===== config.mk =====
export PLATFORM = ihp-sg13g2
export DESIGN_NAME = aud_rmm_target
export DESIGN_NICKNAME = d
export VERILOG_FILES = /design/src/rtl/aud_rmm_target.sv
export SDC_FILE = /design/constraint.sdc
export NUM_CORES = 1
export LEC_CHECK = 0
export BUFFER_PORTS_ARGS = -buffer_cell sg13g2_buf_2
export CAP_MARGIN = 15
export CORE_MARGIN = 22
export CORE_UTILIZATION = 51
export CTS_BUF_LIST = sg13g2_buf_8
export DETAILED_ROUTE_END_ITERATION = 12
export GPL_TIMING_DRIVEN = 0
export HOLD_SLACK_MARGIN = 0.08
export PLACE_DENSITY = 0.89
export SLEW_MARGIN = 40
export SYNTH_ARGS = -nofsm -noshare
export SYNTH_HDL_FRONTEND = slang
export SYNTH_SLANG_ARGS = --single-unit

===== constraint.sdc =====
create_clock -name clk_sys_i -period 1.66 [get_ports clk_sys_i]
set_clock_uncertainty 0.1 [all_clocks]
set_input_delay 0.166 -clock clk_sys_i [delete_from_list [all_inputs] [get_ports clk_sys_i]]
set_output_delay 0.166 -clock clk_sys_i [all_outputs]
set_load 0.1 [all_outputs]

===== src/rtl/aud_rmm_target.sv =====
// ---------------------------------------------------------------------------
// aud_rmm_target
//
// Target-side responder for the AUD RAM-monitor (RMM) nibble protocol.
// It plays the MCU end of the link. It decodes the host command, address and
// write-data nibbles and performs the access on a simple memory request port.
// It then answers with busy nibbles, a status nibble and, for successful
// reads, the read-data nibbles. The host and the target share clk_sys_i, so
// there is no separate aud_ck input.
//
// Parameters
//   MIN_BUSY        busy (0000) nibbles always driven before the status (1..15)
//   TIMEOUT_CYCLES  cycles without mem_ack_i before a request is abandoned
//
// Optional feature
//   AUD_RMM_TARGET_TIMEOUT_EN  when defined, an outstanding memory request is
//                              dropped after TIMEOUT_CYCLES cycles and status
//                              1001 is returned; otherwise the target waits
//                              for the ack indefinitely.
//
// Ports
//   clk_sys_i      system clock, doubles as aud_ck
//   rst_n_i        asynchronous active-low reset
//   aud_nsync_i    host frame strobe, low while a frame is active
//   aud_data_i     host-driven nibble
//   aud_data_o     responder nibble
//   aud_data_oe_o  responder drives aud_data (tristate lives at the top level)
//   mem_addr_o     access address
//   mem_dat_o      write data, placed in the selected byte lanes
//   mem_sel_o      byte enables
//   mem_we_o       write request
//   mem_re_o       read request
//   mem_dat_i      read data
//   mem_ack_i      access complete
//   mem_err_i      access failed, qualified by mem_ack_i
//   busy_o         a frame is in progress
//   err_cnt_o      saturating count of error statuses returned
// ---------------------------------------------------------------------------
module aud_rmm_target #(
  parameter int unsigned MIN_BUSY       = 2,
  parameter int unsigned TIMEOUT_CYCLES = 64
) (
  input  logic        clk_sys_i,
  input  logic        rst_n_i,
  input  logic        aud_nsync_i,
  input  logic [3:0]  aud_data_i,
  output logic [3:0]  aud_data_o,
  output logic        aud_data_oe_o,
  output logic [31:0] mem_addr_o,
  output logic [31:0] mem_dat_o,
  output logic [3:0]  mem_sel_o,
  output logic        mem_we_o,
  output logic        mem_re_o,
  input  logic [31:0] mem_dat_i,
  input  logic        mem_ack_i,
  input  logic        mem_err_i,
  output logic        busy_o,
  output logic [7:0]  err_cnt_o
);

  typedef enum logic [3:0] {
    S_IDLE, S_ADDR, S_WDATA, S_TURN, S_BUSY,
    S_READY, S_RDATA, S_DONE, S_DROP, S_FLUSH
  } state_t;

  state_t      state, state_nxt;
  logic [3:0]  cnt;
  logic [1:0]  size_q;
  logic        is_write_q;
  logic [31:0] addr_q, wdata_q, rdata_q;
  logic [3:0]  sel_q;
  logic        req_q, done_q, err_q, misaligned_q, status_err_q;
  logic [7:0]  err_cnt_q;

  logic        cmd_ok, ack_now, tmo_now, complete_now, busy_met;
  logic        misaligned_c, status_err_now;
  logic [3:0]  sel_calc;
  logic [1:0]  lane_base;
  logic [2:0]  last_idx, pos;

  // A command nibble is 1wss: bit 2 selects write, ss = 11 is reserved.
  assign cmd_ok  = aud_data_i[3] && (aud_data_i[1:0] != 2'b11);
  assign ack_now = req_q && mem_ack_i;

  // Lane placement and nibble count derived from size and low address bits.
  always_comb begin
    sel_calc  = 4'b1111;
    lane_base = 2'b00;
    last_idx  = 3'd7;
    case (size_q)
      2'b00: begin
        sel_calc  = 4'b0001 << addr_q[1:0];
        lane_base = addr_q[1:0];
        last_idx  = 3'd1;
      end
      2'b01: begin
        sel_calc  = addr_q[1] ? 4'b1100 : 4'b0011;
        lane_base = {addr_q[1], 1'b0};
        last_idx  = 3'd3;
      end
      default: begin
        sel_calc  = 4'b1111;
        lane_base = 2'b00;
        last_idx  = 3'd7;
      end
    endcase
  end

  // Nibble position inside the 32-bit data word: first nibble of the lane.
  assign pos = {lane_base, 1'b0} + cnt[2:0];

  assign misaligned_c = ((size_q == 2'b01) && addr_q[0]) ||
                        ((size_q == 2'b10) && (addr_q[1:0] != 2'b00));

`ifdef AUD_RMM_TARGET_TIMEOUT_EN
  // Counts cycles a request has been outstanding; cleared whenever idle.
  logic [15:0] tmo_cnt;

  always_ff @(posedge clk_sys_i or negedge rst_n_i) begin
    if (!rst_n_i) begin
      tmo_cnt <= '0;
    end else if (!req_q) begin
      tmo_cnt <= '0;
    end else if (tmo_cnt != 16'hFFFF) begin
      tmo_cnt <= tmo_cnt + 16'd1;
    end
  end

  assign tmo_now = req_q && !mem_ack_i &&
                   ((32'(tmo_cnt) + 32'd1) >= TIMEOUT_CYCLES);
`else
  logic unused_tmo_cfg;
  assign unused_tmo_cfg = (TIMEOUT_CYCLES != 0);
  assign tmo_now        = 1'b0;
`endif

  // The status may be decided on the same edge the ack (or timeout) lands.
  assign complete_now   = misaligned_q || done_q || ack_now || tmo_now;
  assign busy_met       = (32'(cnt) + 32'd1) >= MIN_BUSY;
  assign status_err_now = misaligned_q ||
                          (done_q ? err_q : (tmo_now || (ack_now && mem_err_i)));

  // Next state and link-side outputs. Raising nsync mid-frame aborts; an
  // outstanding request is then carried to completion in FLUSH.
  always_comb begin
    state_nxt     = state;
    aud_data_oe_o = 1'b0;
    aud_data_o    = 4'h0;
    case (state)
      S_IDLE: begin
        if (!aud_nsync_i) state_nxt = cmd_ok ? S_ADDR : S_DROP;
      end
      S_ADDR: begin
        if (aud_nsync_i)          state_nxt = S_IDLE;
        else if (cnt == 4'd7)     state_nxt = is_write_q ? S_WDATA : S_TURN;
      end
      S_WDATA: begin
        if (aud_nsync_i)                    state_nxt = S_IDLE;
        else if (cnt == {1'b0, last_idx})   state_nxt = S_TURN;
      end
      S_TURN, S_BUSY, S_READY, S_RDATA: begin
        if (state == S_BUSY) aud_data_oe_o = 1'b1;
        if (state == S_READY) begin
          aud_data_oe_o = 1'b1;
          aud_data_o    = status_err_q ? 4'b1001 : 4'b0001;
        end
        if (state == S_RDATA) begin
          aud_data_oe_o = 1'b1;
          aud_data_o    = rdata_q[{pos, 2'b00} +: 4];
        end
        if (aud_nsync_i) begin
          state_nxt = (req_q && !ack_now && !tmo_now) ? S_FLUSH : S_IDLE;
        end else begin
          case (state)
            S_TURN:  state_nxt = S_BUSY;
            S_BUSY:  if (busy_met && complete_now) state_nxt = S_READY;
            S_READY: state_nxt = (!is_write_q && !status_err_q) ? S_RDATA : S_DONE;
            default: if (cnt == {1'b0, last_idx}) state_nxt = S_DONE;
          endcase
        end
      end
      S_DONE, S_DROP: begin
        if (aud_nsync_i) state_nxt = S_IDLE;
      end
      S_FLUSH: begin
        // A frame started while flushing is swallowed as if it were illegal.
        if (!req_q || ack_now || tmo_now) state_nxt = aud_nsync_i ? S_IDLE : S_DROP;
      end
      default: state_nxt = S_IDLE;
    endcase
  end

  // State, nibble counter, frame registers and the memory request handshake.
  // The counter restarts on every state change so each phase counts from 0.
  always_ff @(posedge clk_sys_i or negedge rst_n_i) begin
    if (!rst_n_i) begin
      state        <= S_IDLE;
      cnt          <= '0;
      size_q       <= '0;
      is_write_q   <= 1'b0;
      addr_q       <= '0;
      wdata_q      <= '0;
      rdata_q      <= '0;
      sel_q        <= '0;
      req_q        <= 1'b0;
      done_q       <= 1'b0;
      err_q        <= 1'b0;
      misaligned_q <= 1'b0;
      status_err_q <= 1'b0;
      err_cnt_q    <= '0;
    end else begin
      state <= state_nxt;
      if (state_nxt != state) cnt <= '0;
      else if (cnt != 4'hF)   cnt <= cnt + 4'd1;

      case (state)
        S_IDLE: begin
          if (!aud_nsync_i && cmd_ok) begin
            is_write_q <= aud_data_i[2];
            size_q     <= aud_data_i[1:0];
            wdata_q    <= '0;
          end
        end
        S_ADDR: begin
          addr_q[{cnt[2:0], 2'b00} +: 4] <= aud_data_i;
          if (cnt == 4'd7) sel_q <= sel_calc;
        end
        S_WDATA: begin
          wdata_q[{pos, 2'b00} +: 4] <= aud_data_i;
        end
        default: begin
        end
      endcase

      if ((state == S_ADDR || state == S_WDATA) && state_nxt == S_TURN) begin
        req_q        <= !misaligned_c;
        misaligned_q <= misaligned_c;
        done_q       <= 1'b0;
        err_q        <= 1'b0;
      end else if (ack_now || tmo_now) begin
        req_q  <= 1'b0;
        done_q <= 1'b1;
        err_q  <= tmo_now || mem_err_i;
        if (ack_now) rdata_q <= mem_dat_i;
      end

      // The status is fixed when READY is entered; aborted frames never count.
      if (state == S_BUSY && state_nxt == S_READY) begin
        status_err_q <= status_err_now;
        if (status_err_now && err_cnt_q != 8'hFF) err_cnt_q <= err_cnt_q + 8'd1;
      end
    end
  end

  assign mem_addr_o = addr_q;
  assign mem_dat_o  = wdata_q;
  assign mem_sel_o  = sel_q;
  assign mem_we_o   = req_q && is_write_q;
  assign mem_re_o   = req_q && !is_write_q;
  assign busy_o     = (state != S_IDLE);
  assign err_cnt_o  = err_cnt_q;

endmodule


==> run_results.csv, run 1 <==
group,metric,value,unit
placed_design,dp_hpwl,18500,microns
routing,ant_nets,0,
layout,finalCoreUtilization,72.6,%
power,pwr_density_cell,679,mW/mm^2
sta,finalWorstPathRequiredPeriod,1980,ps
cts,clock_tree.buffer_depth,3,
setup_path,crit_path_start_kind,"flip-flop",
global_route,track_usage,10.1,%
yosys,yosys_warnings,1,
floorplanning,initial_core_util,52.0,%
sta,post-route-period-util,119,%
power,power_switching_share,26.2,%
sta,final_critical_path_setup_slack,-322,ps
yosys,synth-seq-cells,124,
floorplanning,core_area,0.0210,sq mm
placed_design,place.port_buffers,122,
outcome,violations,"fanout limit, setup timing",
setup_path,cp_max_fo,7,
routing,route.metal3.wl,11800,microns
yosys,synth_cells,525,
floorplanning,rows,38,
sta,achievable-frequency,505,MHz
yosys,synthDistinctLibCells,33,
sta,finalSetupViolCount,47,
power,netSwitchingPower,2.71,mW
cts,cts_inserted_buffers,49,
routing,amount_of_wire_on_metal4_after_detailed_routing,1500,microns
yosys,synthesis.area,0.0109,sq mm
setup_path,critPathRequiredTime,1390,ps
cts,clock_latency,310,ps
routing,via_count,5471,
layout,fin_area,0.0152,sq mm
global_route,global_route_wire_length_before_repair,40900,microns
power,power.ir.vdd_worst,18900,uV
sta,hold_viol_final,0,
floorplanning,taps_inserted,0,
setup_path,kind_of_end_point_of_the_critical_path,"primary output",
hold_path,hp-class,"in2async",
layout,multiInputGateArea,0.00436,sq mm
cts,clk_pin_slew,20,ps
routing,drcViolationCount,0,
floorplanning,die_w,190,microns
sta,slew_viol_final,0,
layout,design.final.nets,875,
global_route,grt.overflow.total,0,
placed_design,place_area,0.0123,sq mm
sta,rsz0062_at_grt,"true",
floorplanning,boundaryPins,125,
layout,antenna-diode-count,0,
power,power.clock.fraction,30.9,%
power,p_leak,517,nW
yosys,postSynthAreaPerCell,20.8,sq um
power,combPwrFrac,25.1,%
cts,numClockSinks,124,
layout,register_area,0.00609,sq mm
layout,area_growth_syn_to_layout,39.7,%
layout,layout-drive-gt1-share,31.4,%
routing,drt-pass1-iter-count,4,
run,maxCapViolCount,0,
sta,worst_hold_slack,116,ps
placed_design,gp_congestion,0.603,
yosys,postSynthNetCount,566,
floorplanning,dieArea,0.0362,sq mm
layout,fillerInstances,799,
cts,htreeDepth,5,
global_route,grt_antenna_before_repair,0,
routing,initialDrtViolationCount,383,
global_route,grt_pass1_vias,5365,
routing,wire_per_inst,33.9,microns
cts,cts_root_buffer,"buf_8",
setup_path,critPathArrivalTime,1720,ps
routing,drt-metal2-wl,15100,microns
setup_path,critical_path_class,"reg2out",
sta,worst_slew_pin_slew,443,ps
routing,finalWirelength,28400,microns
power,internal-power,7.63,mW
cts,cts_tree,"done",
outcome,run_status,"finished with violations",
yosys,ys_seq_area_share,55.7,%
power,seq_power_share,44.0,%
routing,vias_per_cell,6.53,
sta,number_of_max_fanout_violations_in_the_final_report,1,
global_route,maximum_number_of_pins_on_one_net_before_global_route_repair,17,
floorplanning,die_h,190,microns
sta,timing.max_slew.rel_slack,82.3,%
[final timing paths]
path                          startpoint            end  slack, ps  depth (start not counted)
setup / recovery               size_q[0]  aud_data_o[0]       -320                          9
hold / removal                   rst_n_i   status_err_q        120                          2
setup reg to reg                  cnt[0]    rdata_q[25]       -140                         13
hold reg to reg            mem_dat_o[26]  mem_dat_o[26]        190                          2
max in group asynchronous        rst_n_i     rdata_q[9]        670                          5
min in group clk_sys_i       aud_nsync_i         cnt[3]        120                          5
[flip-flops by register name, indices dropped and copies added, names as in the netlist]
register      flops
mem_dat_o        32
err_q             1
misaligned_q      1
status_err_q      1
mem_sel_o         4
size_q            2
state             4
mem_addr_o       32
req_q             1
done_q            1
rdata_q          32
is_write_q        1
cnt               4
err_cnt_o         8
[timing repair]
action,4_1_cts,5_1_grt
hold buffers,39,2
gates cloned,0,0
setup buffers,40,28
endpoints found under the setup margin,64,75
endpoints found under the hold margin,40,2
gates resized for setup,73,41
pin swaps,18,30
[placed cells by master, fill, tap and decap left out, types with 3 or more instances in the layout]
cell / instances
buf_1: 75
nand3b_1: 4
buf_4: 6
nand2_2: 3
dfrbpq_2: 8
inv_2: 5
a221oi_1: 7
a21o_1: 30
nor2b_2: 3
nor3_2: 3
o21ai_1: 28
nand2b_1: 12
and2_1: 16
a21oi_2: 3
buf_16: 8
nand2_1: 38
nor2_2: 3
nand4_1: 7
nand3_1: 13
xnor2_1: 7
nor2_1: 40
buf_2: 137
dfrbpq_1: 116
nor3_1: 8
nor4_2: 7
mux4_1: 8
a21oi_1: 13
nor2b_1: 4
and3_1: 3
inv_1: 20
mux2_1: 76
buf_8: 73
dlygate4sd3_1: 41
[synth_stat cells]
library cell	number	area share [%]
nand4_1	7	0.70
dfrbpq_1	124	56
nor3_1	10	0.83
nor3_2	1	0.15
a22oi_1	2	0.20
a21o_1	32	3.7
nand2b_1	13	1.1
nand3b_1	4	0.47
nor2b_1	7	0.58
and3_1	3	0.35
buf_2	5	0.42
and2_1	17	1.4
mux4_1	8	2.8
mux2_1	76	13
or2_1	2	0.17
nor2_1	43	2.9
or3_1	1	0.12
buf_8	4	0.87
nand2_1	40	2.7
a21oi_1	16	1.3
nor4_2	1	0.20
nor4_1	7	0.70
inv_1	19	0.95
or4_1	1	0.13
nand3_1	13	1.1
xnor2_1	7	0.93
nand2_2	1	0.10
a221oi_1	7	0.93
and4_1	2	0.27
buf_4	4	0.53
o21ai_1	28	2.3
buf_1	16	1.1
buf_16	4	1.7
[kinds of logic (layout without fill, tap and decap cells)]
group | Yosys count | count (layout) | share of synthesized area, %
flops | 124 | 124 | 55.7
xor+xnor | 7 | 7 | 0.932
mux | 84 | 84 | 15.4
compound gates | 85 | 85 | 8.52
simple gates | 173 | 173 | 13.9
buf+inv | 52 | 365 | 5.49
[per-stage QoR]
| step | power, mW | cells | setup TNS, ps | setup slack, ps |
|---|---|---|---|---|
| floorplan | 6.12 | 525 | -197 | -62.9 |
| global placement | 6.56 | 647 | -31680 | -285 |
| detailed placement | 6.64 | 687 | -16440 | -536 |
| CTS | 10.1 | 817 | -3520 | -287 |
| global route | 10.6 | 838 | -10040 | -455 |
| finish | 10.3 | 838 | -5110 | -322 |
[power groups by stage]
stage                     clock network, mW  logic (mW)  registers, mW
after floorplan                           0       0.832           5.29
after global placement                    0        1.99           4.56
after detailed placement                  0        2.07           4.56
after CTS                              3.19        2.35           4.54
after global routing                   3.36        2.68           4.58
final                                  3.19        2.60           4.55
[per-layer routing]
metal,vias up,part of all wire (%),GRT usage [%]
Metal5,-,0.018,0
Metal4,2,5.3,0.298
Metal3,271,42,15.1
Metal2,2610,53,26.4
Metal1,2588,-,-
[final cells by class]
type                    instances  share of cell area, %
inverters                      19                  0.739
multi-input cells             349                   28.6
flip-flops and latches        124                   40.0
clock inverters                 6                  0.215
plain buffers                  28                   2.98
clock buffers                  49                   7.59
repair buffers                263                   19.8
[worst max-delay path, cell delays in order (launching register included)]
cell	delay [ps]
dfrbpq_2	180
nand2b_2	120
o21ai_1	120
buf_2	130
and2_1	120
buf_8	100
mux4_1	230
mux2_1	130
a21o_2	170
buf_16	100
No activity file was read; power rests on OpenSTA's default activity.
==> run 2, diff against run 1 <==
REMOVE_ABC_BUFFERS = 1   (was default)
==> run_results.csv, run 2 (synthesis results as in run 1) <==
group,metric,value,unit
placed_design,dp_hpwl,18100,microns
cts,numClockSinks,124,
routing,wire_per_inst,32.4,microns
routing,ant_nets,0,
setup_path,crit_buf_inv,2,
layout,design.final.nets,853,
global_route,track_usage,9.68,%
layout,final_cell_mix,"buf_2, dfrbpq_1, mux2_1, buf_8, buf_1",
sta,rsz0062_at_grt,"true",
placed_design,gp_congestion,0.589,
cts,clock_latency,300,ps
setup_path,critPathRequiredTime,1390,ps
floorplanning,boundaryPins,125,
floorplanning,die_w,190,microns
cts,htreeDepth,5,
layout,mostFrequentLayoutCell,"buf_2",
power,p_leak,531,nW
layout,fin_area,0.0147,sq mm
sta,setup-tns-final,-2330,ps
layout,layout-drive-gt1-share,30.6,%
sta,finalWorstPathRequiredPeriod,1870,ps
routing,via_count,5172,
sta,timing.max_slew.rel_slack,81.9,%
routing,initialDrtViolationCount,307,
floorplanning,dieArea,0.0362,sq mm
layout,fillerInstances,871,
sta,number_of_max_fanout_violations_in_the_final_report,1,
placed_design,place_area,0.0119,sq mm
sta,final_critical_path_setup_slack,-207,ps
setup_path,crit_start,"size_q[0]",
setup_path,reg2reg_to,"rdata_q[19]",
cts,cts_tree,"done",
setup_path,critical-path-top-delay-family,"multiplexers",
setup_path,instance_count_on_the_critical_path,8,
sta,hold_viol_final,0,
routing,finalWirelength,26400,microns
global_route,maximum_number_of_pins_on_one_net_before_global_route_repair,17,
setup_path,worst-r2r-setup-slack,-60,ps
floorplanning,rows,38,
setup_path,cpMaxStageDelayCell,"mux4_1",
floorplanning,die_h,190,microns
layout,antenna-diode-count,0,
sta,achievable-frequency,536,MHz
setup_path,worst_setup_path_endpoint,"aud_data_o[0]",
hold_path,holdCritStartpoint,"aud_data_i[3]",
setup_path,critical_path.cell_chain,"nand2b_2 > o21ai_1 > buf_2 > and2_2 > mux4_1 > mux2_1 > a21o_1 > buf_8",
cts,clk_pin_slew,30,ps
global_route,grt_antenna_before_repair,0,
routing,vias_per_cell,6.35,
layout,area_growth_syn_to_layout,35.0,%
cts,cts_root_buffer,"buf_8",
sta,post-route-period-util,112,%
sta,slew_viol_final,0,
power,pwr_density_cell,694,mW/mm^2
global_route,grt_pass1_vias,5307,
floorplanning,initial_core_util,52.0,%
routing,drt-pass1-iter-count,4,
cts,cts_inserted_buffers,49,
outcome,run_status,"finished with violations",
hold_path,hp-class,"in2reg",
setup_path,reg2reg_depth,10,
floorplanning,core_area,0.0210,sq mm
setup_path,critical_path_class,"reg2out",
setup_path,reg2reg_from,"cnt[0]",
sta,finalSetupViolCount,48,
routing,drcViolationCount,0,
outcome,violations,"fanout limit, setup timing",
global_route,global_route_wire_length_before_repair,39400,microns
cts,clock_tree.buffer_depth,3,
setup_path,critPathArrivalTime,1600,ps
placed_design,place.port_buffers,124,
setup_path,cp_max_fo,4,
global_route,grt.overflow.total,0,
setup_path,crit_path_start_kind,"flip-flop",
floorplanning,taps_inserted,0,
sta,worst_slew_pin_slew,453,ps
run,maxCapViolCount,0,
setup_path,kind_of_end_point_of_the_critical_path,"primary output",
setup_path,crit_path_max_incr_delay,240,ps
power,power.ir.vdd_worst,12900,uV
## run 2: cell types whose count changed in the layout (fill, tap and decap cells not counted), moves of 2 or more
cell | before | now
dlygate4sd3_1 | 41 | 38
and2_2 | 1 | 4
a21o_1 | 30 | 32
buf_8 | 73 | 70
nor4_2 | 7 | 5
buf_1 | 75 | 67
a21o_2 | 2 | 0
and2_1 | 16 | 13
nor4_1 | 1 | 3
buf_16 | 8 | 2
inv_2 | 5 | 2
## run 2: final cells by class
| cell class | instances | area, sq um | share of cell area, % |
|---|---|---|---|
| flip-flops and latches | 124 | 6090 | 41.4 |
| clock buffers | 49 | 1160 | 7.85 |
| clock inverters | 4 | 21.8 | 0.148 |
| multi-input cells | 349 | 4340 | 29.5 |
| inverters | 19 | 107 | 0.727 |
| repair buffers | 269 | 3000 | 20.4 |
## run 2: worst reg2reg max path, delay by kind of cell, from the launching register on
kind                   cells  stage delay [ps]
multiplexers               1              160
buffers and inverters      5              540
AO/OA/AOI/OAI              1              140
AND/OR/NAND/NOR            3              420
flip-flops                 1              220
## run 2: repair_timing
action / in CTS / in global routing
setup endpoints to repair: 87 / 87
endpoints found under the hold margin: 39 / 2
gates resized for setup: 87 / 25
pin swaps: 17 / 19
setup buffers: 52 / 13
hold buffers: 37 / 1
## run 2: power breakdown
| group | switching (mW) | internal [mW] | total (mW) |
|---|---|---|---|
| clock | 1.02 | 2.16 | 3.18 |
| sequential | 0.139 | 4.42 | 4.56 |
| combinational | 1.50 | 0.975 | 2.48 |
| total | 2.66 | 7.56 | 10.2 |
## run 2: routing by layer
| metal | wire length [microns] | GRT usage [%] |
|---|---|---|
| Metal2 | 14300 | 25.3 |
| Metal4 | 1090 | 0.310 |
| Metal3 | 11000 | 14.4 |
| Metal5 | 0 | 0 |
## run 2: metrics by stage
stage / instances / setup slack (ps) / hold WS (ps) / power, mW / utilization [%]
final: 814 / -207 / 90.7 / 10.2 / 70.2
after global routing: 814 / -321 / 89.7 / 10.5 / 70.2
after CTS: 806 / -244 / 81.0 / 10.1 / 69.3
after detailed placement: 668 / -783 / 177 / 6.54 / 56.8
after global placement: 616 / -1920 / 173 / 6.45 / 55.0
after floorplan: 492 / -1150 / 162 / 6.00 / -
## run 2: how the worst min path moves through the flow
stage                          endpoint  slack [ps]  cells past startpoint
after global placement    mem_dat_o[29]         170                      2
after CTS                 mem_dat_o[19]          80                      4
final                     mem_dat_o[19]          90                      4
after detailed placement  mem_dat_o[28]         180                      2
after global routing      mem_addr_o[7]          90                      3
after floorplan                  cnt[0]         160                      0
==> run 3, diff against run 2 <==
--- a/constraint.sdc
+++ b/constraint.sdc
@@ -3,3 +3,3 @@
 set_input_delay 0.166 -clock clk_sys_i [delete_from_list [all_inputs] [get_ports clk_sys_i]]
 set_output_delay 0.166 -clock clk_sys_i [all_outputs]
-set_load 0.1 [all_outputs]
+set_load 0.01 [all_outputs]
==> run_results.csv, run 3 (synthesis results as in run 1) <==
group,metric,value,unit
outcome,run_status,"finished with violations",
outcome,violations,"fanout limit, setup timing",
routing,drt-pass1-iter-count,4,
floorplanning,die_w,190,microns
sta,slew_viol_final,0,
routing,wire_per_inst,32.7,microns
power,p_leak,527,nW
setup_path,kind_of_end_point_of_the_critical_path,"primary output",
run,maxCapViolCount,0,
cts,cts_tree,"done",
routing,ant_nets,0,
power,power.total,9.59,mW
setup_path,worst-r2r-setup-slack,-80,ps
layout,mostFrequentLayoutCell,"buf_2",
sta,timing.max_slew.rel_slack,83.7,%
floorplanning,dieArea,0.0362,sq mm
setup_path,cp_max_fo,4,
routing,finalWirelength,26500,microns
placed_design,dp_hpwl,18100,microns
setup_path,critPathMostFrequentCell,"buf_2",
power,netSwitchingPower,1.97,mW
routing,drcViolationCount,0,
layout,layout-drive-gt1-share,31.4,%
routing,initialDrtViolationCount,340,
sta,rsz0062_at_grt,"true",
setup_path,critPathArrivalTime,1600,ps
power,pwr_density_cell,646,mW/mm^2
floorplanning,die_h,190,microns
power,internal-power,7.63,mW
sta,number_of_max_fanout_violations_in_the_final_report,1,
placed_design,gp_congestion,0.589,
setup_path,critPathRequiredTime,1390,ps
setup_path,critical_path.cell_chain,"nand2b_2 > o21ai_1 > buf_2 > nand2_2 > buf_8 > mux4_1 > mux2_1 > a21o_1 > buf_2",
power,power.ir.vdd_worst,9160,uV
power,power_switching_share,20.5,%
cts,clock_tree.buffer_depth,3,
hold_path,hp-class,"in2reg",
layout,antenna-diode-count,0,
sta,achievable-frequency,537,MHz
cts,cts_root_buffer,"buf_8",
global_route,track_usage,9.60,%
sta,worst_slew_pin_slew,408,ps
floorplanning,taps_inserted,0,
power,seq_power_share,47.5,%
cts,clock_latency,310,ps
sta,finalSetupViolCount,39,
setup_path,critical_path_class,"reg2out",
sta,final_critical_path_setup_slack,-202,ps
setup_path,crit_path_start_kind,"flip-flop",
placed_design,place.port_buffers,124,
sta,post-route-period-util,112,%
power,power.clock.fraction,33.2,%
sta,hold_viol_final,0,
global_route,maximum_number_of_pins_on_one_net_before_global_route_repair,17,
setup_path,cpMaxStageDelayCell,"mux4_1",
routing,via_count,5140,
sta,setup-tns-final,-3010,ps
floorplanning,core_area,0.0210,sq mm
cts,cts_inserted_buffers,49,
sta,finalWorstPathRequiredPeriod,1860,ps
layout,area_growth_syn_to_layout,36.4,%
cts,htreeDepth,5,
setup_path,crit_path_max_incr_delay,210,ps
cts,clk_pin_slew,30,ps
floorplanning,rows,38,
setup_path,critical-path-top-delay-family,"buffers and inverters",
layout,final_cell_mix,"buf_2, dfrbpq_1, mux2_1, buf_8, buf_1",
global_route,grt_antenna_before_repair,0,
setup_path,crit_buf_inv,3,
global_route,grt_pass1_vias,5280,
power,combPwrFrac,19.2,%
layout,design.final.nets,849,
cts,numClockSinks,124,
global_route,global_route_wire_length_before_repair,39100,microns
floorplanning,boundaryPins,125,
global_route,grt.overflow.total,0,
routing,vias_per_cell,6.35,
floorplanning,initial_core_util,52.0,%
[run 3: changes by cell type in the layout (fill, tap and decap cells not counted)]
cell	delta
buf_8	-8
buf_16	+7
buf_1	-6
buf_2	+3
nor4_1	-3
nor4_2	+3
nor2_1	-2
nor2_2	+2
dfrbpq_1	+1
dfrbpq_2	-1
nand2_1	+1
nand2_2	-1
[run 3: area by class of cell]
type                       count  area (sq um)
timing repair buffer         265          3110
inverter                      19           107
clock buffer                  49          1160
clock inverter                 4          21.8
sequential                   124          6090
fill                         848          6100
multi-input combinational    349          4380
[run 3: what timing repair did]
| item | 4_1_cts | 5_1_grt |
|---|---|---|
| setup endpoints to repair | 86 | 85 |
| resized for setup | 82 | 35 |
| pin swaps | 17 | 32 |
| setup buffers | 51 | 11 |
| hold buffers | 37 | 1 |
| hold endpoints to repair | 39 | 2 |
[run 3: final timing paths]
check,start,endpoint,cells past startpoint
max,size_q[0],aud_data_o[3],9
min,aud_data_i[3],mem_dat_o[19],4
max reg2reg,state[1],rdata_q[28],10
min reg2reg,mem_dat_o[28],mem_dat_o[28],2
max in group asynchronous,rst_n_i,mem_dat_o[13],6
min in group asynchronous,rst_n_i,mem_addr_o[31],3
[run 3: tightest hold or removal path, delay by kind of cell]
kind	cells	cell delay (ps)
buffers and inverters	2	190
AND/OR/NAND/NOR	1	60
AO/OA/AOI/OAI	1	40
[run 3: metrics by stage]
stage | hold slack [ps] | util (%) | setup WS [ps] | instance area, sq um | std cells
after global placement | 173 | 55.0 | -1920 | 11500 | 616
after detailed placement | 177 | 56.8 | -783 | 11900 | 668
after CTS | 81.0 | 69.2 | -202 | 14500 | 806
final | 92.5 | 70.9 | -202 | 14900 | 810
after floorplan | 162 | - | -1150 | 10400 | 492
after global routing | 89.4 | 70.9 | -294 | 14900 | 810
[run 3: power groups by stage]
stage          clock network (mW)  logic (mW)  registers [mW]
4_1_cts                      3.18        1.65            4.55
3_3_place_gp                    0        1.11            4.62
5_1_grt                      3.34        1.96            4.58
6_report                     3.19        1.84            4.56
2_1_floorplan                   0       0.662            4.62
3_5_place_dp                    0        1.25            4.57
[run 3: routing by layer]
layer | vias up | track usage [%] | routed length (microns)
Metal1 | 2528 | - | -
Metal2 | 2420 | 25.1 | 14300
Metal3 | 192 | 14.2 | 11000
Metal4 | 0 | 0.422 | 1230
Metal5 | - | 0 | 0
